[config.mk]
export PLATFORM = asap7
export DESIGN_NAME = operand_fetch
export DESIGN_NICKNAME = d
export VERILOG_FILES = /design/src/rtl/operand_fetch.sv
export SDC_FILE = /design/constraint.sdc
export NUM_CORES = 1
export LEC_CHECK = 0
export BUFFER_PORTS_ARGS = -buffer_cell BUFx2_ASAP7_75t_R
export CAP_MARGIN = 5
export CORE_MARGIN = 1
export CORE_UTILIZATION = 35
export CORNER = TC
export CTS_CLUSTER_DIAMETER = 30
export DETAILED_ROUTE_END_ITERATION = 10
export HOLD_SLACK_MARGIN = 2.0
export SLEW_MARGIN = 0
export SYNTH_ARGS = -nofsm -noshare
export SYNTH_HDL_FRONTEND = slang
export SYNTH_SLANG_ARGS = --single-unit
[constraint.sdc]
# times in ps, capacitances in fF
create_clock -name clk -period 1220 [get_ports clk]
set_input_delay 366 -clock clk [delete_from_list [all_inputs] [get_ports clk]]
set_output_delay 366 -clock clk [all_outputs]
set_load 2 [all_outputs]
[src/rtl/operand_fetch.sv]
`timescale 1ns/1ps
// Issue stage between decode and execute: reads the register file, stalls load-use
// dependents and holds the ID/EX register under backpressure while snooping writeback.
module operand_fetch #(
    parameter int DATA_W         = 32,
    parameter int REG_ID_W       = 5,
    parameter int LOAD_USE_STALL = 2
) (
    input  logic                clk,
    input  logic                rst_n,
    input  logic                in_valid,
    output logic                in_ready,
    input  logic [DATA_W-1:0]   in_pc,
    input  logic [REG_ID_W-1:0] in_rs,
    input  logic [REG_ID_W-1:0] in_rt,
    input  logic [REG_ID_W-1:0] in_rd,
    input  logic [DATA_W-1:0]   in_imm,
    input  logic                in_reg_write,
    input  logic                in_mem_read,
    output logic [REG_ID_W-1:0] rf_read1,
    output logic [REG_ID_W-1:0] rf_read2,
    input  logic [DATA_W-1:0]   rf_read1_data,
    input  logic [DATA_W-1:0]   rf_read2_data,
    input  logic                wb_en,
    input  logic [REG_ID_W-1:0] wb_id,
    input  logic [DATA_W-1:0]   wb_data,
    input  logic                flush,
    output logic                out_valid,
    input  logic                out_ready,
    output logic [DATA_W-1:0]   out_pc,
    output logic [DATA_W-1:0]   out_imm,
    output logic [DATA_W-1:0]   out_a,
    output logic [DATA_W-1:0]   out_b,
    output logic [REG_ID_W-1:0] out_rd,
    output logic                out_reg_write,
    output logic                out_mem_read
);

    localparam int CNT_W = 3;

    logic [CNT_W-1:0]    cnt;
    logic [REG_ID_W-1:0] ld_rd;
    logic [REG_ID_W-1:0] held_rs;
    logic [REG_ID_W-1:0] held_rt;
    logic                hazard;
    logic                accept;
    logic                fire;
    logic                load_fire;

    function automatic logic dep(input logic [REG_ID_W-1:0] r,
                                 input logic [REG_ID_W-1:0] rs,
                                 input logic [REG_ID_W-1:0] rt);
        return (r != '0) && ((r == rs) || (r == rt));
    endfunction

    assign rf_read1 = in_rs;
    assign rf_read2 = in_rt;

    always_comb begin
        hazard = (out_valid && out_mem_read && dep(out_rd, in_rs, in_rt)) ||
                 ((cnt != '0) && dep(ld_rd, in_rs, in_rt));
    end

    assign in_ready  = rst_n && !flush && !hazard && (!out_valid || out_ready);
    assign accept    = in_valid && in_ready;
    assign fire      = out_valid && out_ready;
    assign load_fire = fire && out_mem_read && (out_rd != '0);

    // NOTE: state uses non-blocking assignments so every register samples pre-edge values.
    always_ff @(posedge clk or negedge rst_n) begin
        if (!rst_n) begin
            out_valid     <= 1'b0;
            out_pc        <= '0;
            out_imm       <= '0;
            out_a         <= '0;
            out_b         <= '0;
            out_rd        <= '0;
            out_reg_write <= 1'b0;
            out_mem_read  <= 1'b0;
            held_rs       <= '0;
            held_rt       <= '0;
        end else if (flush) begin
            out_valid <= 1'b0;
        end else if (accept) begin
            out_valid     <= 1'b1;
            out_pc        <= in_pc;
            out_imm       <= in_imm;
            out_a         <= (in_rs == '0) ? '0 : rf_read1_data;
            out_b         <= (in_rt == '0) ? '0 : rf_read2_data;
            out_rd        <= in_rd;
            out_reg_write <= in_reg_write;
            out_mem_read  <= in_mem_read;
            held_rs       <= in_rs;
            held_rt       <= in_rt;
        end else if (fire) begin
            out_valid <= 1'b0;
        end else if (out_valid) begin
            // Stalled downstream: refresh operands the writeback port is updating.
            if (wb_en && (wb_id != '0) && (wb_id == held_rs)) out_a <= wb_data;
            if (wb_en && (wb_id != '0) && (wb_id == held_rt)) out_b <= wb_data;
        end
    end

    // Only the most recent load is tracked; a newer load's window always covers the older one's end.
    always_ff @(posedge clk or negedge rst_n) begin
        if (!rst_n) begin
            cnt   <= '0;
            ld_rd <= '0;
        end else if (flush) begin
            cnt <= '0;
        end else if (load_fire) begin
            cnt   <= CNT_W'(LOAD_USE_STALL);
            ld_rd <= out_rd;
        end else if (cnt != '0) begin
            cnt <= cnt - CNT_W'(1);
        end
    end

endmodule

# After elaboration in Yosys (flattened, before gate mapping)
# Index checks and enable logic that the tools add are counted.
[totals]
register_bits = 154
in_bits = 188
out_inout_bits = 147
wordCells = 74
[classes]
add_sub_neg = 1
eq_ne = 7
muxes = 16
n_bitwise = 1
n_reduce_logical = 37
[ops]
columns = ["operator", "count"]
rows = [
  ["$mux 32", 10],
  ["$eq 5x5->1", 6],
  ["$logic_and 1x1->1", 15],
  ["$reduce_bool 5->1", 3],
  ["$logic_not 5->1", 2],
  ["$mux 3", 3],
  ["$reduce_bool 3->1", 3],
  ["$reduce_and 4->1", 2],
  ["$reduce_bool 2->1", 3],
  ["$logic_or 1x1->1", 4],
  ["$reduce_and 2->1", 2],
  ["$logic_not 1->1", 3],
  ["$mux 1", 3],
  ["$sub 3x1->3 const B", 1],
  ["$ne 2x2->1 const B", 1],
  ["$not 1->1", 1],
]

# Logic depth before layout (Yosys ltp)
# Gate-level depths: netlist of the first run.
[logic_depth]
word_depth = 11
depth_mapped = 7
mapped_depth_nobuf = 5

# Worst setup path after synthesis of the first run
# No wires, ideal clock.
[synth_timing]
kind = "input-to-output"
start = "input port in_rs[2]"
end = "output port in_ready"
arrival_ps = 569.3
required_ps = 854.0
setup_slack_ps = 284.7
path_stages = 6
cell_sequence = "XNOR2x2 > OR5x1 > AO21x1 > BUFx2 > BUFx2 > AND3x1"
[synth_via]
elab_chain_len = 8
word_cells_on_any_way = 12
classes_between = "eq/ne (2); reduce/logical (10)"
[synth_lines]
columns = ["element", "line_no", "text"]
rows = [
  ["start: declaration", "14", "input logic [REG_ID_W-1:0] in_rs,"],
  ["$eq 5x5->1", "53", "return (r != '0) && ((r == rs) || (r == rt));"],
  ["$logic_or 1x1->1", "53", ""],
  ["$logic_and 1x1->1", "53", ""],
  ["$logic_and 1x1->1 (on tied branches)", "60, 61", ""],
  ["$logic_or 1x1->1 *", "60", "hazard = (out_valid && out_mem_read && dep(out_rd, in_rs, in_rt)) ||"],
  ["$logic_not 1->1 *", "64", "assign in_ready = rst_n && !flush && !hazard && (!out_valid || out_ready);"],
  ["$logic_and 1x1->1 * (2 in series)", "64", ""],
  ["end: declaration", "12", "output logic in_ready,"],
]
# Every way passes the cells marked *; elsewhere a longest branch is shown, timed or not.

# Final worst setup path of the first run
[layout_timing]
start = "input port in_rt[3]"
end = "output port in_ready"
[layout_via]
elab_chain_len = 8
word_cells_on_any_way = 12
classes_between = "eq/ne (2); reduce/logical (10)"
[layout_lines]
columns = ["element", "line_no", "text"]
rows = [
  ["start: declaration", "15", "input logic [REG_ID_W-1:0] in_rt,"],
  ["$eq 5x5->1", "53", ""],
  ["$logic_or 1x1->1", "53", ""],
  ["$logic_and 1x1->1", "53", ""],
  ["$logic_and 1x1->1 (on tied branches)", "60, 61", ""],
  ["$logic_or 1x1->1 *", "60", ""],
  ["$logic_not 1->1 *", "64", ""],
  ["$logic_and 1x1->1 * (2 in series)", "64", ""],
]
# Marks and branches as above.

==> results of run 1 <==
## cells in the mapped netlist, types with 3 or more instances
master / number
AND2x2: 3
AND3x1: 3
BUFx3: 9
XOR2x2: 10
BUFx6f: 5
OR2x2: 65
AO33x2: 64
INVx1: 151
OR5x1: 5
AND4x1: 82
NAND2x1: 39
AO21x1: 106
DFFASRHQNx1: 154
AO21x2: 10
OA21x2: 8
OR4x1: 4
AND5x1: 3
XNOR2x2: 20
BUFx2: 61
BUFx12f: 6
## per-layer routing
layer	up-vias	GRT usage, %
M7	-	0
M6	0	0
M5	0	2.92
M4	188	5.37
M3	861	18.0
M2	5412	22.6
M1	3528	-
## state kept, by name (all words and copies together), names as in the netlist
| signal | flops |
|---|---|
| out_a | 32 |
| out_b | 32 |
| out_imm | 32 |
| out_pc | 32 |
| held_rs | 5 |
| held_rt | 5 |
| ld_rd | 5 |
| out_rd | 5 |
| cnt | 3 |
| out_mem_read | 1 |
| out_reg_write | 1 |
| out_valid | 1 |
## power breakdown
| part | internal (W) | switching (W) |
|---|---|---|
| Combinational | 0.0000777 | 0.0000686 |
| Clock | 0.0000699 | 0.0000641 |
| Sequential | 0.000160 | 0.0000166 |
| Total | 0.000307 | 0.000149 |
## through the flow
stage	hold WS, ps	utilization, %	worst slack, ps	area, um^2
after floorplan	67.1	-	285	125
after global placement	69.9	44.2	305	147
after detailed placement	69.6	44.2	304	147
after CTS	69.6	45.8	303	152
after global routing	70.4	45.8	301	152
final	69.7	45.8	303	152
## final cells by class
class,instances,area (um^2),area share (%)
multi-input combinational,430,45.9,30.2
clock buffer,20,3.85,2.53
inverter,151,6.60,4.35
timing repair buffer,343,25.3,16.6
tap,134,3.91,2.57
clock inverter,11,1.27,0.835
tie,154,6.74,4.43
sequential,154,58.4,38.4
## cells in the final DEF (no fill, tap or decap), types with 2 or more instances in the layout
cell / count
AO33x2: 64
INVx6: 2
OR4x1: 4
AND4x1: 82
OR2x2: 65
OA21x2: 8
BUFx2: 334
TIEHIx1: 154
BUFx4: 2
AND2x2: 3
AO21x2: 11
AND5x1: 3
BUFx6f: 2
XNOR2x2: 20
INVx1: 151
AO21x1: 105
DFFASRHQNx1: 154
INVx3: 2
BUFx3: 7
INVx5: 3
OR5x1: 5
XOR2x2: 10
BUFx10: 18
NAND3x2: 2
NAND2x1: 39
INVx4: 3
AND3x1: 3
## critical path, cell delays in order
cell     delay (ps)
BUFx2            22
XNOR2x2          37
OR5x1            46
AO221x2          38
AND3x1           18
BUFx2            22
## kinds of logic after synthesis
logic type                synth area share, %
xor gates and xnor gates                 4.06
AOI/OAI and AO/OA                        17.5
and+or+nand+nor                          17.2
buffers and inverters                    12.0
other                                  0.0369
DFF                                      49.2
## worst max path at each step
stage,endpoint,slack [ps],depth (start not counted)
floorplan,in_ready,285,6
global placement,in_ready,305,6
global route,in_ready,301,6
CTS,in_ready,303,6
detailed placement,in_ready,304,6
finish,in_ready,303,6
==> results.toml, run 1 <==
[sta]
finalCriticalPeriod_ps = 917
slew_viol_final = 0
setup-violations-final = 0
min_period_over_period_pct = 75.1
rsz0062_at_grt = "false"
worst_pin_slew_ps = 298
relSlewSlack_pct = 6.88
skew_ps = 7.21
finalHoldViolations = 0
tns_ps = 0
max_freq_mhz = 1090

[clock_tree]
cts_inserted_buffers = 17
h-tree-depth = 4
clk_pin_slew_ps = 18
ctsResizeCount = 0
cts_tree = "done"
clockBufferDepth = 2
cts-root-buf = "BUFx4"
post-cts-setup-buffers = 0
clkSinkCount = 154
clk-insertion-delay-late_ps = 87
cts.hold.buffers_added = 0

[power_and_ir_drop]
cellLeakagePower_nw = 104
power_w = 0.000457
power_density_nw_per_um2 = 3010
irDropWorstVdd_v = 0.000893

[die]
num_rows = 67
io_pins = 335
core_um2 = 332
die_height_um = 20.4
dieArea_um2 = 416
initial_core_util_pct = 35.7
die_w_um = 20.4

[critical_path]
worstPathRequired_ps = 854
critical_path_peak_fanout = 5
start_kind = "primary input"
crit_path_end_kind = "output port"
rrSetupSlack_ps = 636
rr_startpoint = "ld_rd[3]$_DFFE_PN0P_"
crit_type = "in -> out"
r2r_end = "out_a[6]$_DFFE_PN0P_"
r2r_cells = 7
startpoint = "in_rt[3]"
critPathArrivalTime_ps = 551

[placed_design]
gp_congestion = 0.550
dp_hpwl_mm = 2.42
portBuffers = 334
dp_cells = 1366

[route]
m2_length_mm = 1.25
dr_wl_m3_mm = 1.53
drtIter0Drc = 295
post-route-drc-count = 0
route.m4.wl_um = 527
vias_per_cell = 7.15
vias = 9989
highest_layer = "M5"
wl_per_cell_um = 2.49
wirelength_mm = 3.47
drtAntennaViolNets = 0
dr.pass1.iters = 5

[synthesis]
syn_area_per_cell_um2 = 0.145
yosysWarnings = 1
dominantRegCellSynth = "DFFASRHQNx1"
synthCells = 818
seq_area_frac_synth_pct = 49.2
synth_top_area_share_pct = 49.2
synth_area_um2 = 119
synthTopCellsByArea = "DFFASRHQNx1 49%, AO33x2 7.9%, AO21x1 7.8%"
ys_types = 29
synthArstFlopShare_pct = 100
yosysTopAreaCell = "DFFASRHQNx1"
synth_seq_cells = 154

[min_path]
whs_path_depth = 2
hold_class = "reg -> reg"
worstHoldStart = "out_imm[2]$_DFFE_PN0P_"
worstHoldEndpoint = "out_imm[2]$_DFFE_PN0P_"

[cells_and_area]
layout-drive-gt1-share_pct = 44.3
final_cells = 1397
syn_to_final_growth_pct = 28.1
n_antenna_cell = 0
nNetsFinal = 1439
fillers = 1791

[grt]
grt_util_all_layers_pct = 9.89
grt_max_degree = 137
grt_overflow = 0
grt_pass1_wl_mm = 5.15
grt_pass1_vias = 9146

[run_status]
status = "completed"

[run]
drv_cap = 0
Power figures use the tool's default switching activity.
==> inputs of run 2 (changes only) <==
==> constraint.sdc (replaced) <==
# times in ps, capacitances in fF
create_clock -name clk -period 795 [get_ports clk]
set_input_delay 238.5 -clock clk [delete_from_list [all_inputs] [get_ports clk]]
set_output_delay 238.5 -clock clk [all_outputs]
set_load 2 [all_outputs]
==> run 2 against run 1 <==
  * Setup slack got worse by 170 ps
  * Die area stayed put
  * Critical path type unchanged
  * Highest routed layer is now M6
  * Sequential cell count stayed put
  * Cell count grew 0.14%
==> results.toml, run 2 (synthesized netlist as in run 1, its figures left out) <==
[grt]
grt_pass1_wl_mm = 5.22
grt_pass1_vias = 9184
grt_max_degree = 89
grt_overflow = 0
grt_util_all_layers_pct = 10.1

[route]
drtIter0Drc = 311
wl_per_cell_um = 2.51
post-route-drc-count = 0
drtAntennaViolNets = 0
dr.pass1.iters = 4
wirelength_mm = 3.51
vias_per_cell = 7.20
vias = 10100

[clock_tree]
post-cts-setup-buffers = 0
cts_tree = "done"
clkSinkCount = 154
clockBufferDepth = 2
ctsResizeCount = 0
cts.hold.buffers_added = 0
cts_inserted_buffers = 17
clk-insertion-delay-late_ps = 86
cts-root-buf = "BUFx4"
h-tree-depth = 4
clk_pin_slew_ps = 17

[critical_path]
slowest_delay_ps = 47
start_kind = "primary input"
cp.depth = 6
critPathArrivalTime_ps = 428
path_cells = "BUFx2 > XNOR2x2 > OR5x1 > AO221x2 > AND3x1 > BUFx2"
r2r_cells = 7
path_buf_inv = 2
path_delay_family = "simple AND/OR/NAND/NOR gates"
crit_type = "in -> out"
cpMaxStageDelayCell = "OR5x1"
critical_path_peak_fanout = 5
cp_common_cell = "BUFx2"
worstPathRequired_ps = 557
crit_path_end_kind = "output port"

[power_and_ir_drop]
irDropWorstVdd_v = 0.00134
pwr-share-clk_pct = 29.0
p_sw_w = 0.000229
cellLeakagePower_nw = 104
switching_share_pct = 32.9
power_density_nw_per_um2 = 4590
p_int_w = 0.000468
power_frac_seq_pct = 38.8
comb_power_share_pct = 32.2

[placed_design]
portBuffers = 334
dp_hpwl_mm = 2.47
dp_slack_ps = 130
gp_congestion = 0.562

[die]
die_height_um = 20.4
initial_core_util_pct = 35.7
num_rows = 67
dieArea_um2 = 416
die_w_um = 20.4
io_pins = 335
core_um2 = 332

[sta]
min_period_over_period_pct = 83.8
worst_slack_ps = 129
max_freq_mhz = 1500
tns_ps = 0
setup-violations-final = 0
finalHoldViolations = 0
holdWs_ps = 69.4
rsz0062_at_grt = "false"
worst_pin_slew_ps = 225
relSlewSlack_pct = 29.6
skew_ps = 6.89
finalCriticalPeriod_ps = 666
slew_viol_final = 0

[min_path]
whs_path_depth = 2
hold_class = "reg -> reg"

[cells_and_area]
n_antenna_cell = 0
layout-drive-gt1-share_pct = 44.4
nNetsFinal = 1441
layout_commonest_cell = "BUFx2"
final_cell_mix = "333 x BUFx2, 154 x DFFASRHQNx1, 154 x TIEHIx1, 151 x INVx1, 105 x AO21x1"
syn_to_final_growth_pct = 28.3

[run_status]
status = "completed"

[run]
drv_cap = 0
-- run 2: per-stage QoR --
| step | util (%) | instance area [um^2] | power [W] | std cells |
|---|---|---|---|---|
| after global placement | 44.3 | 147 | 0.000499 | 1368 |
| after floorplan | - | 125 | 0.000418 | 971 |
| after detailed placement | 44.3 | 147 | 0.000500 | 1368 |
| after global routing | 45.8 | 152 | 0.000721 | 1399 |
| final | 45.8 | 152 | 0.000698 | 1399 |
| after CTS | 45.8 | 152 | 0.000702 | 1399 |
-- run 2: final timing paths --
kind | slack [ps] | end | startpoint
hold reg to reg | 69 | out_pc[20]$_DFFE_PN0P_ | out_pc[20]$_DFFE_PN0P_
setup / recovery | 129 | in_ready | in_rt[3]
hold / removal | 69 | out_pc[20]$_DFFE_PN0P_ | out_pc[20]$_DFFE_PN0P_
max in group asynchronous | 462 | out_b[17]$_DFFE_PN0P_ | rst_n
min in group asynchronous | 163 | out_imm[5]$_DFFE_PN0P_ | rst_n
setup reg to reg | 325 | out_a[31]$_DFFE_PN0P_ | ld_rd[0]$_DFFE_PN0P_
-- run 2: worst reg2reg max path: cells and delay by family, from the launching register on --
kind,cells,stage delay [ps]
AO/OA/AOI/OAI,2,154
flip-flops,1,78
XOR/XNOR,1,45
AND/OR/NAND/NOR,2,87
buffers and inverters,2,86
-- run 2: area by class of cell --
cell class / count / area (um^2)
clock buffer: 19 / 3.72
clock inverter: 12 / 1.33
fill: 1768 / 180
inverter: 151 / 6.60
multi-input combinational: 430 / 45.9
sequential: 154 / 58.4
tap: 134 / 3.91
tie: 154 / 6.74
timing repair buffer: 345 / 25.5
-- run 2: layer usage --
metal | part of all wire, % | wire length, um | up-vias | global-route usage (%)
M6 | 0.028 | 1 | 0 | 0
M3 | 44 | 1560 | 886 | 18.1
M4 | 15 | 516 | 170 | 4.88
M7 | 0 | 0 | - | 0
M2 | 36 | 1270 | 5488 | 23.8
M1 | - | - | 3533 | -
M5 | 4.7 | 165 | 2 | 3.06
-- run 2: power by group through the flow --
stage	Clock, W	Sequential [W]	Combinational (W)
after global routing	0.000212	0.000273	0.000236
after detailed placement	0	0.000275	0.000225
after global placement	0	0.000275	0.000225
after CTS	0.000205	0.000271	0.000226
final	0.000202	0.000271	0.000225
after floorplan	0	0.000271	0.000147
==> inputs of run 3 (changes only) <==
--- a/config.mk
+++ b/config.mk
@@ -5,6 +5,7 @@
 export SDC_FILE = /design/constraint.sdc
 export NUM_CORES = 1
 export LEC_CHECK = 0
+export ABC_AREA = 1
 export BUFFER_PORTS_ARGS = -buffer_cell BUFx2_ASAP7_75t_R
 export CAP_MARGIN = 5
 export CORE_MARGIN = 1
==> constraint.sdc (replaced) <==
# times in ps, capacitances in fF
create_clock -name clk -period 575 [get_ports clk]
set_input_delay 172.5 -clock clk [delete_from_list [all_inputs] [get_ports clk]]
set_output_delay 172.5 -clock clk [all_outputs]
set_load 2 [all_outputs]
==> run 3 against run 2 <==
  * Clock-buffer cell count rose by 2
  * Register-to-register slack got worse by 150 ps
  * Via count barely moved
  * Cell area rose by 13%
  * Wire length fell by 1.6%
  * Sequential power rose by 47%
  * Cell count rose by 16%
  * Combinational power rose by 67%
  * Die area rose by 13%
  * Critical path type unchanged
  * Critical endpoint unchanged
  * Largest power group unchanged
==> results.toml, run 3 <==
[power_and_ir_drop]
pwr-share-clk_pct = 26.1
power_density_nw_per_um2 = 6070
comb_power_share_pct = 35.9
switching_share_pct = 35.6
power_w = 0.00105
p_sw_w = 0.000372
power_frac_seq_pct = 38.0
irDropWorstVdd_v = 0.00208
p_int_w = 0.000674
cellLeakagePower_nw = 107

[synthesis]
seq_area_frac_synth_pct = 43.1
synth_top_area_share_pct = 43.1
yosysTopAreaCell = "DFFASRHQNx1"
syn_area_per_cell_um2 = 0.134
synthArstFlopShare_pct = 100
synthCells = 1013
synthTopCellsByArea = "DFFASRHQNx1 43%, NAND2x1 11%, NOR3x1 7.8%"
ys_types = 27
yosys-top-cells-count = "177 x INVx1, 164 x NAND2x1, 154 x DFFASRHQNx1"
yosysWarnings = 1
dominantRegCellSynth = "DFFASRHQNx1"
synth_seq_cells = 154
synth_area_um2 = 135
post-synth-top-count-cell = "INVx1"

[run_status]
status = "completed"

[clock_tree]
cts.hold.buffers_added = 0
clk_pin_slew_ps = 15
cts_tree = "done"
clockBufferDepth = 2
clk-insertion-delay-late_ps = 87
h-tree-depth = 4
cts-root-buf = "BUFx4"
cts_inserted_buffers = 17
post-cts-setup-buffers = 0
clkSinkCount = 154
ctsResizeCount = 0

[sta]
min_period_over_period_pct = 89.9
tns_ps = 0
finalHoldViolations = 0
slew_viol_final = 0
setup-violations-final = 0
relSlewSlack_pct = 0.462
worst_pin_slew_ps = 319
finalCriticalPeriod_ps = 517
rsz0062_at_grt = "false"
skew_ps = 6.14
max_freq_mhz = 1930

[critical_path]
crit_type = "in -> out"
crit_path_end_kind = "output port"
rr_startpoint = "out_rd[2]$_DFFE_PN0P_"
critical_path_peak_fanout = 5
start_kind = "primary input"
r2r_cells = 9
startpoint = "in_rs[4]"
worstPathRequired_ps = 403
r2r_end = "out_pc[9]$_DFFE_PN0P_"
endpoint = "in_ready"
rrSetupSlack_ps = 172
critPathArrivalTime_ps = 345

[cells_and_area]
layout_commonest_cell = "BUFx2"
layout-drive-gt1-share_pct = 30.7
final_cells = 1624
nNetsFinal = 1657
fin_area_um2 = 172
syn_to_final_growth_pct = 27.3
final_util_pct = 45.2
final_cell_mix = "335 x BUFx2, 176 x INVx1, 164 x NAND2x1, 154 x DFFASRHQNx1, 154 x TIEHIx1"
n_antenna_cell = 0
fillers = 2060

[placed_design]
placed_cell_area_um2 = 167
dp_cells = 1594
dp_hpwl_mm = 2.59
gp_congestion = 0.564
portBuffers = 334

[min_path]
hold_class = "reg -> reg"
worstHoldStart = "out_a[13]$_DFFE_PN0P_"

[die]
dieArea_um2 = 469
die_w_um = 21.7
die_height_um = 21.7
initial_core_util_pct = 35.5
io_pins = 335
num_rows = 72
core_um2 = 381

[route]
drtAntennaViolNets = 0
wirelength_mm = 3.46
vias_per_cell = 6.21
vias = 10100
post-route-drc-count = 0
drtIter0Drc = 82
wl_per_cell_um = 2.13
dr.pass1.iters = 3

[grt]
grt_pass1_wl_mm = 5.31
grt_overflow = 0
grt_pass1_vias = 9444
grt_max_degree = 84
grt_util_all_layers_pct = 8.95

[run]
drv_cap = 0
## run 3: changes by cell type after synthesis, moves of 14 or more
cell and delta:
NOR3x1 +65, XNOR2x2 -14, AO21x1 -20, OR2x2 -33
NAND2x1 +125, OAI21x1 +69, AO33x2 -64, AOI21x1 +33
INVx1 +26, AND4x1 -81, NOR2x1 +105
## run 3: worst min path at each step
stage                                  endpoint  slack (ps)  cells after the start
after floorplan              cnt[0]$_DFFE_PN0P_          68                      1
final                     out_a[13]$_DFFE_PN0P_          71                      3
after detailed placement  out_a[27]$_DFFE_PN0P_          71                      3
after CTS                 out_a[27]$_DFFE_PN0P_          72                      3
after global routing      out_b[19]$_DFFE_PN0P_          73                      2
after global placement       cnt[0]$_DFFE_PN0P_          71                      1
## run 3: critical path, cell delays in order
cell and delay (ps):
BUFx2 24, XOR2x2 31, NAND3x1 19, NOR2x1 15, OAI21x1 20, NAND2x1 13
NOR2x1 20, BUFx2 27
## run 3: power by group through the flow
stage / clock, W / combinational (W) / sequential [W]
2_1_floorplan: 0 / 0.000265 / 0.000393
3_3_place_gp: 0 / 0.000377 / 0.000404
3_5_place_dp: 0 / 0.000378 / 0.000403
4_1_cts: 0.000279 / 0.000380 / 0.000398
5_1_grt: 0.000289 / 0.000397 / 0.000402
6_report: 0.000273 / 0.000376 / 0.000398
## run 3: logic make-up after synthesis
family	count (synthesis)	share of synthesized area [%]
buffers and inverters	251	9.95
xor gates and xnor gates	26	3.08
and+or+nand+nor	386	28.9
AOI/OAI and AO/OA	195	15.0
other	1	0.0323
DFF	154	43.1
## run 3: final cells by class
class	count	area, um^2	share of cell area (%)
Clock buffer	21	3.86	2.24
Clock inverter	9	1.02	0.592
Inverter	179	7.89	4.58
Multi-Input combinational cell	607	63.5	36.8
Sequential cell	154	58.4	33.9
Tap cell	144	4.20	2.44
Tie cell	154	6.74	3.91
Timing Repair Buffer	356	26.8	15.5
## run 3: through the flow
step           setup WS (ps)  hold WS [ps]
2_1_floorplan           62.4          68.3
3_3_place_gp            58.8          71.1
3_5_place_dp            58.7          71.4
4_1_cts                 58.7          71.5
5_1_grt                 49.4          72.7
6_report                58.0          71.3
## run 3: per-layer routing
metal	track usage (%)	vias up	wire length [um]
M1	-	3841	-
M2	20.9	5439	1400
M4	5.17	153	471
M6	0	0	0
M7	0	-	0
M3	15.4	656	1440
M5	3.01	0	143
